This run uses the ASAP7 PDK with modified .lib files. The gates' delay, capacitance and power values were changed, so the results differ from those of the original ASAP7. The other PDK files (.lef, .gds, wire RC) are unchanged.

`src/rtl/bcd_count_reverser_if.sv`:
```
// Bus bundle between the BCD counter, the count-down view generator and the display driver.
interface bcd_count_reverser_if;
    logic [7:0] RevIn;
    logic       ModeSel;
    logic [3:0] RevFromH;
    logic [3:0] RevFromL;
    logic [7:0] RevOut;
    logic       RevSat;

    modport master (
        output RevIn, ModeSel, RevFromH, RevFromL,
        input  RevOut, RevSat
    );

    modport slave (
        input  RevIn, ModeSel, RevFromH, RevFromL,
        output RevOut, RevSat
    );
endinterface

```
`src/rtl/bcd_count_reverser.sv`:
```
// Two-digit BCD count-down view: pass-through or per-digit (limit - count).
// The digits are independent, so there is no borrow between them. The result is registered.
module bcd_count_reverser #(
    parameter int unsigned MAX_DIGIT = 9
) (
    input  logic                   clk,
    input  logic                   rst,
    bcd_count_reverser_if.slave    bus
);
    localparam int unsigned DIGIT_W = 4;
    localparam logic [DIGIT_W-1:0] MAX_D = DIGIT_W'(MAX_DIGIT);

    // Any out-of-range nibble is treated as the largest legal digit
    function automatic logic [DIGIT_W-1:0] clamp_digit(input logic [DIGIT_W-1:0] d);
        return (d > MAX_D) ? MAX_D : d;
    endfunction

    logic [DIGIT_W-1:0] cnt_hi, cnt_lo, lim_hi, lim_lo;
    logic [7:0]         rev_out_d, rev_out_q;
    logic               rev_sat_d, rev_sat_q;

    always_comb begin
        cnt_hi = clamp_digit(bus.RevIn[7:4]);
        cnt_lo = clamp_digit(bus.RevIn[3:0]);
        lim_hi = clamp_digit(bus.RevFromH);
        lim_lo = clamp_digit(bus.RevFromL);
    end

    // Next result: a digit whose count exceeds its limit floors at 0 and flags saturation
    always_comb begin
        rev_out_d = {cnt_hi, cnt_lo};
        rev_sat_d = 1'b0;
        if (bus.ModeSel) begin
            if (cnt_hi > lim_hi) begin
                rev_out_d[7:4] = '0;
                rev_sat_d      = 1'b1;
            end else begin
                rev_out_d[7:4] = lim_hi - cnt_hi;
            end
            if (cnt_lo > lim_lo) begin
                rev_out_d[3:0] = '0;
                rev_sat_d      = 1'b1;
            end else begin
                rev_out_d[3:0] = lim_lo - cnt_lo;
            end
        end
    end

    always_ff @(posedge clk or posedge rst) begin
        if (rst) begin
            rev_out_q <= 8'h00;
            rev_sat_q <= 1'b0;
        end else begin
            rev_out_q <= rev_out_d;
            rev_sat_q <= rev_sat_d;
        end
    end

    assign bus.RevOut = rev_out_q;
    assign bus.RevSat = rev_sat_q;
endmodule

```
`src/flat_wrapper.sv`:
```
// flat-port wrapper written by rule: the top's interface ports become plain ports
module bcd_count_reverser_flat 
#(
    parameter int unsigned MAX_DIGIT = 9
)
  (clk, rst, bus_RevIn, bus_ModeSel, bus_RevFromH, bus_RevFromL, bus_RevOut, bus_RevSat);
  bcd_count_reverser_if bus_i ();
  input  logic clk;
  input  logic rst;
  input wire logic [$bits(bus_i.RevIn)-1:0] bus_RevIn;
  input wire logic [$bits(bus_i.ModeSel)-1:0] bus_ModeSel;
  input wire logic [$bits(bus_i.RevFromH)-1:0] bus_RevFromH;
  input wire logic [$bits(bus_i.RevFromL)-1:0] bus_RevFromL;
  output wire logic [$bits(bus_i.RevOut)-1:0] bus_RevOut;
  output wire logic [$bits(bus_i.RevSat)-1:0] bus_RevSat;
  assign bus_i.RevIn = bus_RevIn;
  assign bus_i.ModeSel = bus_ModeSel;
  assign bus_i.RevFromH = bus_RevFromH;
  assign bus_i.RevFromL = bus_RevFromL;
  assign bus_RevOut = bus_i.RevOut;
  assign bus_RevSat = bus_i.RevSat;
  bcd_count_reverser #(.MAX_DIGIT(MAX_DIGIT)) u_core (.clk(clk), .rst(rst), .bus(bus_i));
endmodule
```
`config.mk`:
```
export PLATFORM = asap7
export DESIGN_NAME = bcd_count_reverser_flat
export DESIGN_NICKNAME = d
export VERILOG_FILES = /design/src/rtl/bcd_count_reverser_if.sv /design/src/rtl/bcd_count_reverser.sv /design/src/flat_wrapper.sv
export SDC_FILE = /design/constraint.sdc
export NUM_CORES = 1
export LEC_CHECK = 0
export ABC_CLOCK_PERIOD_IN_PS = 180
export BUFFER_PORTS_ARGS = -buffer_cell BUFx2_ASAP7_75t_R
export CAP_MARGIN = 30
export CORE_MARGIN = 1.5
export CORE_UTILIZATION = 40
export CORNER = TC
export CTS_CLUSTER_DIAMETER = 15
export DETAILED_ROUTE_END_ITERATION = 16
export PLACE_DENSITY_LB_ADDON = 0.2
export SETUP_SLACK_MARGIN = 50.0
export SYNTH_ARGS = -nofsm -noshare
export SYNTH_HDL_FRONTEND = slang
export SYNTH_SLANG_ARGS = --single-unit
export TC_NLDM_LIB_FILES = /design/modified/asap7sc7p5t_AO_RVT_TT_nldm_211120.lib /design/modified/asap7sc7p5t_INVBUF_RVT_TT_nldm_220122.lib /design/modified/asap7sc7p5t_OA_RVT_TT_nldm_211120.lib /design/modified/asap7sc7p5t_SIMPLE_RVT_TT_nldm_211120.lib /design/modified/asap7sc7p5t_SEQ_RVT_TT_nldm_220123.lib
```
`constraint.sdc`:
```
# times in ps, capacitances in fF
create_clock -name clk -period 180 [get_ports clk]
set_input_delay 18 -clock clk [delete_from_list [all_inputs] [get_ports clk]]
set_output_delay 18 -clock clk [all_outputs]
set_load 0.5 [all_outputs]
```
`asap7_excerpts/config.mk`:
```
# Excerpt of asap7/config.mk
# The design's config.mk overrides what is set with ?=.
export DONT_USE_CELLS          = *x1p*_ASAP7* *xp*_ASAP7*
export DONT_USE_CELLS          += SDF* ICG*
export IO_PLACER_H             ?= M4
export IO_PLACER_V             ?= M5
export MIN_ROUTING_LAYER       ?= M2
export MIN_CLK_ROUTING_LAYER   ?= M4
export MAX_ROUTING_LAYER       ?= M7
```
`asap7_excerpts/tech.lef`:
```
# Excerpt of asap7/lef/asap7_tech_1x_201209.lef
LAYER M1
  TYPE ROUTING ;
  DIRECTION VERTICAL ;
  PITCH 0.036 ;
  WIDTH 0.018 ;
END M1
LAYER M2
  TYPE ROUTING ;
  DIRECTION HORIZONTAL ;
  WIDTH 0.018 ;
  PITCH 0.045 0.036 ;
END M2
LAYER M3
  TYPE ROUTING ;
  DIRECTION VERTICAL ;
  PITCH 0.036 ;
  WIDTH 0.018 ;
END M3
LAYER M4
  TYPE ROUTING ;
  DIRECTION HORIZONTAL ;
  PITCH 0.048 ;
  WIDTH 0.024 ;
END M4
LAYER M5
  TYPE ROUTING ;
  DIRECTION VERTICAL ;
  PITCH 0.048 ;
  WIDTH 0.024 ;
END M5
LAYER M6
  TYPE ROUTING ;
  DIRECTION HORIZONTAL ;
  PITCH 0.064 ;
  WIDTH 0.032 ;
END M6
LAYER M7
  TYPE ROUTING ;
  DIRECTION VERTICAL ;
  PITCH 0.064 ;
  WIDTH 0.032 ;
  TYPE ROUTING ;
  DIRECTION VERTICAL ;
END M7
# Excerpt of asap7/lef/asap7sc7p5t_28_R_1x_220121a.lef
SITE asap7sc7p5t
  CLASS CORE ;
  SIZE 0.054 BY 0.270 ;
END asap7sc7p5t
```
`asap7_excerpts/setRC.tcl`:
```
# Excerpt of asap7/setRC.tcl
# Resistance in kohm and capacitance in fF, per um of wire. Final timing uses extracted values instead.
set_layer_rc -layer M2 -resistance 4.62311E-02 -capacitance 1.84542E-01
set_layer_rc -layer M3 -resistance 3.63251E-02 -capacitance 1.53955E-01
set_layer_rc -layer M4 -resistance 2.03083E-02 -capacitance 1.89434E-01
set_layer_rc -layer M5 -resistance 1.93005E-02 -capacitance 1.71593E-01
set_layer_rc -layer M6 -resistance 1.18619E-02 -capacitance 1.76146E-01
set_layer_rc -layer M7 -resistance 1.25311E-02 -capacitance 1.47030E-01
set_wire_rc -signal -resistance 3.23151E-02 -capacitance 1.73323E-01
set_wire_rc -clock -resistance 5.13971E-02 -capacitance 1.44549E-01
```
`asap7_excerpts/modified/cells.lib`:
```
/* modified .lib: these are not the original PDK's values */
/* An excerpt, not the whole library; the values are the modified ones that the flow read. Cells:
   for some kinds of gate, the type with the most total area after synthesis. It also covers part of
   the worst setup path after layout. Some of that path's arcs have their delay table, with only the
   index points near the path's slews and loads. Of an arc's conditions, only those that set its
   delay on the path are kept. Further tables are examples, with their first few index points only.
   Units and nominal conditions, the same in each file, are given once. Other cells, attributes and
   tables are omitted. */
/* /design/modified/asap7sc7p5t_AO_RVT_TT_nldm_211120.lib (modified) */
library (asap7sc7p5t_AO_RVT_TT_nldm_211120) {
  delay_model : table_lookup;
  capacitive_load_unit (1,ff);
  leakage_power_unit : "1pW";
  time_unit : "1ps";
  voltage_unit : "1V";
  nom_voltage : 0.7;
  lu_table_template (delay_template_7x7_x1) {
    variable_1 : input_net_transition;
    variable_2 : total_output_net_capacitance;
  }
  cell (AO21x1_ASAP7_75t_R) {
    area : 0.08748;
    leakage_power () {
      value : 120.12;
    }
    pin (Y) {
      direction : output;
      function : "(A1 * A2) + (B)";
      max_capacitance : 46.08;
      timing () {
        related_pin : "A1";
        timing_sense : positive_unate;
        timing_type : combinational;
        cell_rise (delay_template_7x7_x1) {
          index_1 ("5, 10, 20");
          index_2 ("0.72, 1.44, 2.88");
          values ( \
            "10.4337, 12.4815, 16.2027", \
            "11.127, 13.1738, 16.8916", \
            "12.4004, 14.4495, 18.1748" \
          );
        }
      }
    }
    pin (A1) {
      direction : input;
      capacitance : 0.494862;
    }
    pin (A2) {
      direction : input;
      capacitance : 0.507318;
    }
    pin (B) {
      direction : input;
      capacitance : 0.507956;
    }
  }
}
/* /design/modified/asap7sc7p5t_INVBUF_RVT_TT_nldm_220122.lib (modified) */
library (asap7sc7p5t_INVBUF_RVT_TT_nldm_211120) {
  lu_table_template (delay_template_7x7_x1) {
    variable_1 : input_net_transition;
    variable_2 : total_output_net_capacitance;
  }
  power_lut_template (power_template_7x7_x1) {
    variable_1 : input_transition_time;
    variable_2 : total_output_net_capacitance;
  }
  cell (BUFx12f_ASAP7_75t_R) {
    area : 0.26244;
    pin (Y) {
      direction : output;
      function : "A";
      max_capacitance : 368.64;
      timing () {
        related_pin : "A";
        timing_sense : positive_unate;
        timing_type : combinational;
        cell_fall (delay_template_7x7_x1) {
          index_1 ("5, 10");
          index_2 ("5.76, 11.52, 23.04");
          values ( \
            "12.1898, 13.9602, 16.9134", \
            "13.5911, 15.3662, 18.334" \
          );
        }
      }
    }
    pin (A) {
      direction : input;
      capacitance : 2.7646;
    }
  }
  cell (BUFx6f_ASAP7_75t_R) {
    area : 0.1458;
    leakage_power () {
      value : 356.067;
    }
    pin (Y) {
      direction : output;
      function : "A";
      max_capacitance : 184.32;
    }
    pin (A) {
      direction : input;
      capacitance : 1.41939;
    }
  }
  cell (INVx1_ASAP7_75t_R) {
    area : 0.04374;
    leakage_power () {
      value : 32.23;
    }
    pin (Y) {
      direction : output;
      function : "!A";
      max_capacitance : 46.08;
      timing () {
        related_pin : "A";
        timing_sense : negative_unate;
        timing_type : combinational;
        cell_rise (delay_template_7x7_x1) {
          index_1 ("5, 10");
          index_2 ("0.72, 1.44");
          values ( \
            "5.94015, 8.46348", \
            "7.48145, 9.98967" \
          );
        }
      }
      internal_power () {
        related_pin : "A";
        rise_power (power_template_7x7_x1) {
          index_1 ("5, 10, 20");
          index_2 ("0.72, 1.44, 2.88");
          values ( \
            "0.175069, 0.17965, 0.182745", \
            "0.167381, 0.171703, 0.173026", \
            "0.164686, 0.167417, 0.172848" \
          );
        }
      }
    }
    pin (A) {
      direction : input;
      capacitance : 0.638526;
    }
  }
}
/* /design/modified/asap7sc7p5t_OA_RVT_TT_nldm_211120.lib (modified) */
library (asap7sc7p5t_OA_RVT_TT_nldm_211120) {
  lu_table_template (delay_template_7x7_x1) {
    variable_1 : input_net_transition;
    variable_2 : total_output_net_capacitance;
  }
  cell (OAI22x1_ASAP7_75t_R) {
    area : 0.1458;
    leakage_power () {
      value : 175.944;
    }
    pin (Y) {
      direction : output;
      function : "(!A1 * !A2) + (!B1 * !B2)";
      max_capacitance : 46.08;
      timing () {
        related_pin : "B1";
        timing_sense : negative_unate;
        timing_type : combinational;
        when : "(A1 * A2 * !B2)";
        cell_rise (delay_template_7x7_x1) {
          index_1 ("10, 20");
          index_2 ("0.72, 1.44");
          values ( \
            "9.04339, 10.9499", \
            "10.768, 12.7185" \
          );
        }
      }
    }
    pin (A1) {
      direction : input;
      capacitance : 1.26292;
    }
    pin (A2) {
      direction : input;
      capacitance : 1.42568;
    }
    pin (B1) {
      direction : input;
      capacitance : 1.15492;
    }
    pin (B2) {
      direction : input;
      capacitance : 1.32371;
    }
  }
}
/* /design/modified/asap7sc7p5t_SIMPLE_RVT_TT_nldm_211120.lib (modified) */
library (asap7sc7p5t_SIMPLE_RVT_TT_nldm_211120) {
  lu_table_template (delay_template_7x7_x1) {
    variable_1 : input_net_transition;
    variable_2 : total_output_net_capacitance;
  }
  power_lut_template (power_template_7x7_x1) {
    variable_1 : input_transition_time;
    variable_2 : total_output_net_capacitance;
  }
  cell (AND3x1_ASAP7_75t_R) {
    area : 0.08748;
    leakage_power () {
      value : 61.4636;
    }
    pin (Y) {
      direction : output;
      function : "(A * B * C)";
      max_capacitance : 46.08;
      timing () {
        related_pin : "C";
        timing_sense : positive_unate;
        timing_type : combinational;
        cell_rise (delay_template_7x7_x1) {
          index_1 ("5, 10, 20");
          index_2 ("0.72, 1.44, 2.88");
          values ( \
            "15.3791, 17.8532, 22.1229", \
            "16.0277, 18.4976, 22.7619", \
            "17.1836, 19.6471, 23.9011" \
          );
        }
      }
    }
    pin (A) {
      direction : input;
      capacitance : 0.53078;
    }
    pin (B) {
      direction : input;
      capacitance : 0.497714;
    }
    pin (C) {
      direction : input;
      capacitance : 0.497061;
    }
  }
  cell (FAx1_ASAP7_75t_R) {
    area : 0.20412;
    leakage_power () {
      value : 229.164;
    }
    pin (CON) {
      direction : output;
      function : "(!A * !B) + (!A * !CI) + (!B * !CI)";
      max_capacitance : 46.08;
      timing () {
        related_pin : "CI";
        timing_sense : negative_unate;
        timing_type : combinational;
        when : "(A * !B)";
        cell_fall (delay_template_7x7_x1) {
          index_1 ("10, 20, 40");
          index_2 ("0.72, 1.44");
          values ( \
            "14.3607, 18.2617", \
            "17.1856, 21.1112", \
            "22.2419, 27.0078" \
          );
        }
      }
    }
    pin (SN) {
      direction : output;
      function : "(A * B * !CI) + (A * !B * CI) + (!A * B * CI) + (!A * !B * !CI)";
      max_capacitance : 46.08;
    }
    pin (A) {
      direction : input;
      capacitance : 1.82696;
    }
    pin (B) {
      direction : input;
      capacitance : 1.99671;
    }
    pin (CI) {
      direction : input;
      capacitance : 1.49446;
    }
  }
  cell (NAND2x1_ASAP7_75t_R) {
    area : 0.08748;
    leakage_power () {
      value : 67.5143;
    }
    pin (Y) {
      direction : output;
      function : "(!A) + (!B)";
      max_capacitance : 46.08;
    }
    pin (A) {
      direction : input;
      capacitance : 1.14861;
    }
    pin (B) {
      direction : input;
      capacitance : 1.14878;
    }
  }
  cell (NAND2x2_ASAP7_75t_R) {
    area : 0.1458;
    pin (Y) {
      direction : output;
      function : "(!A) + (!B)";
      max_capacitance : 92.16;
      timing () {
        related_pin : "B";
        timing_sense : negative_unate;
        timing_type : combinational;
        cell_rise (delay_template_7x7_x1) {
          index_1 ("10, 20, 40");
          index_2 ("1.44, 2.88");
          values ( \
            "8.6478, 11.2104", \
            "11.2987, 14.2122", \
            "15.1077, 19.023" \
          );
        }
      }
    }
    pin (A) {
      direction : input;
      capacitance : 2.22958;
    }
    pin (B) {
      direction : input;
      capacitance : 2.36584;
    }
  }
  cell (NOR2x1_ASAP7_75t_R) {
    area : 0.08748;
    leakage_power () {
      value : 91.9103;
    }
    pin (Y) {
      direction : output;
      function : "(!A * !B)";
      max_capacitance : 46.08;
      timing () {
        related_pin : "B";
        timing_sense : negative_unate;
        timing_type : combinational;
        cell_fall (delay_template_7x7_x1) {
          index_1 ("5, 10");
          index_2 ("0.72, 1.44");
          values ( \
            "7.66058, 10.2319", \
            "9.33272, 11.888" \
          );
        }
      }
    }
    pin (A) {
      direction : input;
      capacitance : 0.86117;
    }
    pin (B) {
      direction : input;
      capacitance : 0.874775;
    }
  }
  cell (OR2x2_ASAP7_75t_R) {
    area : 0.08748;
    leakage_power () {
      value : 99.1228;
    }
    pin (Y) {
      direction : output;
      function : "(A) + (B)";
      max_capacitance : 92.16;
      timing () {
        related_pin : "B";
        timing_sense : positive_unate;
        timing_type : combinational;
        cell_fall (delay_template_7x7_x1) {
          index_1 ("5, 10");
          index_2 ("1.44, 2.88, 5.76");
          values ( \
            "19.1018, 21.9913, 26.7553", \
            "20.2429, 23.1189, 27.9022" \
          );
        }
      }
    }
    pin (A) {
      direction : input;
      capacitance : 0.552322;
    }
    pin (B) {
      direction : input;
      capacitance : 0.567633;
    }
  }
  cell (TIEHIx1_ASAP7_75t_R) {
    area : 0.04374;
    leakage_power () {
      value : 0.605015;
    }
    pin (H) {
      direction : output;
      function : "1";
    }
  }
  cell (XNOR2x2_ASAP7_75t_R) {
    area : 0.16038;
    leakage_power () {
      value : 146.653;
    }
    pin (Y) {
      direction : output;
      function : "(A * B) + (!A * !B)";
      max_capacitance : 92.16;
      timing () {
        related_pin : "B";
        timing_sense : negative_unate;
        timing_type : combinational;
        when : "!A";
        cell_rise (delay_template_7x7_x1) {
          index_1 ("10, 20, 40");
          index_2 ("1.44, 2.88");
          values ( \
            "20.8162, 23.1125", \
            "22.9055, 25.2192", \
            "26.3683, 28.6798" \
          );
        }
      }
      internal_power () {
        related_pin : "B";
        when : "!A";
        rise_power (power_template_7x7_x1) {
          index_1 ("5, 10, 20");
          index_2 ("1.44, 2.88");
          values ( \
            "0.710052, 0.721417", \
            "0.704311, 0.715205", \
            "0.695858, 0.706752" \
          );
        }
      }
    }
    pin (A) {
      direction : input;
      capacitance : 0.992108;
    }
    pin (B) {
      direction : input;
      capacitance : 0.959155;
    }
  }
}
/* /design/modified/asap7sc7p5t_SEQ_RVT_TT_nldm_220123.lib (modified) */
library (asap7sc7p5t_SEQ_RVT_TT_nldm_220123) {
  lu_table_template (delay_template_7x7) {
    variable_1 : input_net_transition;
    variable_2 : total_output_net_capacitance;
  }
  power_lut_template (passive_power_template_7x1) {
    variable_1 : input_transition_time;
  }
  cell (DFFASRHQNx1_ASAP7_75t_R) {
    area : 0.37908;
    leakage_power () {
      value : 239.501;
    }
    pin (QN) {
      direction : output;
      function : "IQN";
      max_capacitance : 46.08;
      timing () {
        related_pin : "CLK";
        timing_sense : non_unate;
        timing_type : rising_edge;
        cell_rise (delay_template_7x7) {
          index_1 ("5, 10, 20");
          index_2 ("0.72, 1.44");
          values ( \
            "47.1831, 51.9548", \
            "48.7698, 53.54", \
            "51.8568, 56.6428" \
          );
        }
      }
    }
    pin (CLK) {
      direction : input;
      capacitance : 0.573995;
      internal_power () {
        when : "(!D * !RESETN * !SETN * !QN)";
        rise_power (passive_power_template_7x1) {
          index_1 ("5, 10, 20");
          values ( \
            "0.331097, 0.327494, 0.321443" \
          );
        }
      }
    }
    pin (D) {
      direction : input;
      capacitance : 0.696482;
    }
    pin (RESETN) {
      direction : input;
      capacitance : 0.91734;
    }
    pin (SETN) {
      direction : input;
      capacitance : 1.33852;
    }
    ff (IQN,IQNN) {
      clear : "!SETN";
      clocked_on : "CLK";
      next_state : "!D";
      preset : "!RESETN";
    }
  }
}
```
(results with the modified .lib)
After elaboration in Yosys (flattened, before gate mapping)
Cells that the tools add are included.
Widths: inputs -> output; s select.
- order comparisons: 6
- add/subtract/negate cells: 2
- multiplexer cells: 10
- operators with widths (cell ; count):
    $mux 4 ; 6
    $gt 4x4->1 const B ; 4
    $gt 4x4->1 ; 2
    $mux 8 ; 1
    $sub 4x4->4 ; 2
    $mux 1 ; 3
- register bits after elaboration: 9
- logic and storage cells: 20
- output and inout port bits: 9
- bits of input ports: 19

Logic depth before layout (Yosys ltp)
- depth after elaboration: 6
- mapped depth: 8
- mapped depth without buffers: 8

Worst setup path after synthesis
OpenSTA, ideal clock, no wires.
- path type: input -> register
- start point: in bus_RevFromL[2]
- end point: reg u_core.rev_out_q[2], in the netlist u_core.bus.RevOut[2]
- buffers on the path: 1
- cell stages on the path: 8
- setup slack: 6.6 ps
- arrival: 153.0 ps
- library setup time: 20.4 ps
- required time: 159.6 ps
- cells stage by stage: OR2x2 -> AO221x1 -> BUFx6f -> FAx1 -> XNOR2x2 -> NOR2x1 -> NOR2x1 -> OAI22x1
- cells in the longest elaborated chain, start to end: 5
- elaborated cells between the ends (all ways): 6
- those cells by class: add/sub (1); order compare (2); mux (3)
- ends and longest elaborated chain (what ; line ; RTL):
    start, declared ; flat_wrapper.sv:13 ; input wire logic [$bits(bus_i.RevFromL)-1:0] bus_RevFromL;
    $gt 4x4->1 ; bcd_count_reverser.sv:15 ; return (d > MAX_D) ? MAX_D : d;
    $mux 4 (*) ; bcd_count_reverser.sv:15 ;
    $sub 4x4->4 / $gt 4x4->1 (equally long branches) ; bcd_count_reverser.sv:44, bcd_count_reverser.sv:40 ;
    $mux 4 (*) ; bcd_count_reverser.sv:40 ; if (cnt_lo > lim_lo) begin
    $mux 8 (*) ; bcd_count_reverser.sv:33 ; if (bus.ModeSel) begin
    net u_core.rev_out_d[2] ; bcd_count_reverser.sv:19 ; logic [7:0] rev_out_d, rev_out_q;
    end signal, assigned ; bcd_count_reverser.sv:54 ; rev_out_q <= rev_out_d;
    end, declared ; bcd_count_reverser.sv:19 ;
Mark *: on every way through the listed nets, which the timed path passes. The rest lies on a longest branch.

Final worst setup path
- start point: in bus_RevIn[6]
- end point: reg u_core.rev_out_q[6], in the netlist u_core.bus.RevOut[6]
- cells in the longest elaborated chain, start to end: 5
- elaborated cells between the ends (all ways): 6
- those cells by class: add/sub (1); order compare (2); mux (3)
- ends and longest elaborated chain (what ; line ; RTL):
    start, declared ; flat_wrapper.sv:10 ; input wire logic [$bits(bus_i.RevIn)-1:0] bus_RevIn;
    $gt 4x4->1 ; bcd_count_reverser.sv:15 ;
    $mux 4 (*) ; bcd_count_reverser.sv:15 ;
    $sub 4x4->4 / $gt 4x4->1 (equally long branches) ; bcd_count_reverser.sv:38, bcd_count_reverser.sv:34 ;
    $mux 4 ; bcd_count_reverser.sv:34 ; if (cnt_hi > lim_hi) begin
    $mux 8 (*) ; bcd_count_reverser.sv:33 ;
    net u_core.rev_out_d[6] ; bcd_count_reverser.sv:19 ;
Marks and branches as above.

Use of the excerpt's cells after synthesis
- cells by type (cell ; count ; total area (sq um)):
    DFFASRHQNx1 ; 9 ; 3.412
    XNOR2x2 ; 6 ; 0.962
    INVx1 ; 21 ; 0.919
    OAI22x1 ; 5 ; 0.729
    NAND2x1 ; 8 ; 0.700
    AO21x1 ; 7 ; 0.612
    NOR2x1 ; 7 ; 0.612
    AND3x1 ; 6 ; 0.525
    OR2x2 ; 5 ; 0.437
    FAx1 ; 2 ; 0.408
    BUFx6f ; 1 ; 0.146
    TIEHIx1 ; 1 ; 0.044
    other types (13) ; 27 ; 2.974
    total ; 105 ; 12.480

Worst setup path after layout, arc by arc
With extracted wires. A load is pins plus wire; the timer also models wire resistance, so a delay can differ from the table's value at that load.
- path type: input -> register
- arrival at the input port: 18.0 ps
- arc by arc (cell ; arc ; edge in and out ; wire delay to the input (ps) ; slew at the input (ps) ; load (fF) ; cell delay (ps)):
    BUFx12f ; A to Y ; fall to fall ; 0.3 ; 1.0 ; 1.71 ; 9.8
    OA21x2 ; A2 to Y ; fall to fall ; 0.1 ; 4.4 ; 1.65 ; 16.1
    OR2x2 ; B to Y ; fall to fall ; 0.1 ; 8.1 ; 3.27 ; 23.2
    NAND2x2 ; B to Y ; fall to rise ; 0.4 ; 15.0 ; 2.17 ; 11.3
    FAx1 ; CI to CON ; rise to fall ; 0.2 ; 14.8 ; 0.95 ; 16.9
    XNOR2x2 ; B to Y ; fall to rise ; 0.1 ; 25.0 ; 1.45 ; 23.8
    AND3x1 ; C to Y ; rise to rise ; 0.1 ; 9.0 ; 0.90 ; 16.5
    NOR2x1 ; B to Y ; rise to fall ; 0.0 ; 10.0 ; 1.19 ; 11.0
    OAI22x1 ; B1 to Y ; fall to rise ; 0.1 ; 14.7 ; 0.76 ; 10.0
- arrival: 158.0 ps
- required time: 191.4 ps
- setup slack: 33.5 ps

(results with the modified .lib)
==> flow_summary.ini <==
[route]
drt_pre_antenna_iters = 2
drtIter0Drc = 16
vias_per_cell = 5.080
antenna_left = 0
dr_total_vias = 1021
wire_per_inst_um = 1.154
routed_wl_um = 232
drc = 0

[layout]
final_core_util = 0.6277
area_delta_synth_final_pct = 51.06
diodes = 0
final_net_count = 183
layout.cells.non_filler = 201
drive_above_1_share = 0.4658

[clock_network]
htree_levels = 1
tritoncts = built
cts_buffer_depth = 2
cts_sinks = 9
clkSlewWorstSetupHoldPaths_ps = 14
cts_buffers = 3
clockRootBuffer = BUFx2

[floorplanning]
core.rowCount = 20
die_area_sq_um = 73.70
pin_count = 28
die_w_um = 8.585
die_y_um = 8.585
core_area_sq_um = 30.03
initial_core_util = 0.4155

[yosys]
synthAdderAreaFrac = 0.04322
synth-simple-area-share = 0.2558
yosys_warnings = 1
ys_ff_latch = 9
yosysUniqueCellTypes = 25
synth.largest_area_cell = DFFASRHQNx1
async_flop_share = 1.000
seq_area_frac_synth = 0.2734
yosysTopAreaCellShare = 0.2734
syn_inst = 105
ys.flop_type = DFFASRHQNx1
netlist_area_sq_um = 12.48
synth_comb_area_leader = simple AND/OR/NAND/NOR gates
synthTopCellsByArea = DFFASRHQNx1 (27%), XNOR2x2 (7.7%), INVx1 (7.4%), OAI22x1 (5.8%), OA21x2 (5.7%)
post_synth.cell_area_avg_sq_um = 0.1189
synth_compound_area_frac = 0.2558
synth-xor-area-share = 0.07710

[placement]
placed_cells = 193
gp_congestion = 0.4650
io_buffers = 27
pre_cts_slack_ps = -8.496
dp_hpwl_um = 204.8

[sta]
worstMarginPinSlew_ps = 73.67
hold_viol_final = 0
worst_slack_ps = 33.46
final-setup-viol-count = 0
fmax_ghz = 6.824
slew_headroom = 0.7698
rsz0062_at_grt = true
timing.final.crit_share = 0.8141
fin_crit_ps = 146.5
hold_ws_ps = 0.2575
maxSlewViolCount = 0

[critical_path]
crit_fanout = 2
cp-start-kind = input pin
crit_type = input pin to register
worst-endpoint-arrival_ps = 158
worstSetupEndpointType = register
required_ps = 191

[power_and_ir_drop]
vdd_drop_max_mv = 5.723
p_leak_nw = 11.91
power_density_nw_per_um2 = 11720

[grt]
grt-ovfl-total = 0
grt.total_usage = 0.03791
grt_pass1_vias = 919
grt_max_degree = 17
grt_pass1_wl_um = 380

[outcome]
status = finished clean

[min_path]
hp-class = input pin to asynchronous set/reset pin

[flow_run]
drv_cap = 0
## worst max path at each step
stage	from	depth (start not counted)	to
global placement	bus_RevIn[5]	9	u_core.bus.RevOut[6]
global route	bus_RevIn[6]	9	u_core.bus.RevOut[6]
detailed placement	bus_RevIn[6]	9	u_core.bus.RevOut[6]
finish	bus_RevIn[6]	9	u_core.bus.RevOut[6]
floorplan	bus_RevFromL[2]	8	u_core.bus.RevOut[2]
CTS	bus_RevIn[5]	9	u_core.bus.RevOut[6]
## cell type report
type	instances	area, sq um
fillers	181	11.18
multi-input cells	72	8.034
repair buffers	46	4.636
flip-flops and latches	9	3.412
well taps	40	1.166
inverters	21	0.9185
tie cells	9	0.3937
clock buffers	4	0.2916
## where the power goes
part	total, mW	switching, mW	internal (mW)
sequential	0.0663	0.00168	0.0646
clock	0.0477	0.0221	0.0256
combinational	0.107	0.0432	0.0638
total	0.221	0.0670	0.154
## layer usage
| metal | routed length, um | part of all wire | global-route usage | vias up |
|---|---|---|---|---|
| M1 | - | - | - | 443 |
| M2 | 87 | 0.38 | 0.07411 | 514 |
| M3 | 110 | 0.47 | 0.07224 | 48 |
| M4 | 20 | 0.086 | 0.01839 | 16 |
| M5 | 13 | 0.056 | 0.02143 | 0 |
| M6 | 0 | 0 | 0 | 0 |
| M7 | 0 | 0 | 0 | - |
## sequential cells by signal (all words and copies together), names as in the netlist
register           cells
u_core.bus.RevSat      1
u_core.bus.RevOut      8
## Yosys cell counts (all sizes together), types with 3 or more instances
cell type  number
INV            21
DFFASRHQN       9
NAND2           8
NOR2            8
AO21            7
OA21            7
AND3            6
XNOR2           6
OAI22           5
OR2             5
AND2            4
OAI21           3
## placed cells by master (no fill, tap or decap), types with 3 or more instances in the layout
cell         instances
BUFx2               24
OAI22x1              5
INVx1               21
AO21x1               7
AND2x2               4
NOR2x1               7
BUFx12f              4
TIEHIx1              9
OR2x2                4
BUFx6f               3
NAND2x1              7
OA21x2               7
DFFASRHQNx1          9
XNOR2x2              6
BUFx3               18
OAI21x1              3
AND3x1               6
## stage by stage
stage | TNS, ps | instance area [sq um] | total power [mW]
after global routing | 0 | 18.85 | 0.2291
after global placement | -7.900 | 17.06 | 0.1624
final | 0 | 18.85 | 0.2209
after CTS | 0 | 18.40 | 0.2190
after floorplan | 0 | 12.83 | 0.1309
after detailed placement | -11.43 | 17.06 | 0.1635
## logic make-up after synthesis
group,count (synthesis)
AO/OA/AOI/OAI,28
buffers and inverters,23
other,1
AND/OR/NAND/NOR,35
adder cells (fa/ha/maj),3
flip-flops,9
XOR/XNOR,6
## worst max-delay path, stage by stage
cell,delay (ps)
BUFx12f,10
OA21x2,16
OR2x2,23
NAND2x2,11
FAx1,17
XNOR2x2,24
AND3x1,17
NOR2x1,11
OAI22x1,10
## timing repair
| item | 4_1_cts | 5_1_grt |
|---|---|---|
| hold endpoints to repair | 1 | 0 |
| resized for setup | 24 | 4 |
| endpoints found under the setup margin | 5 | 6 |
| setup buffers | 1 | 2 |
| hold buffers | 1 | 0 |
| pin swaps | 17 | 10 |
Note: power is estimated with default switching activity, not from simulation.
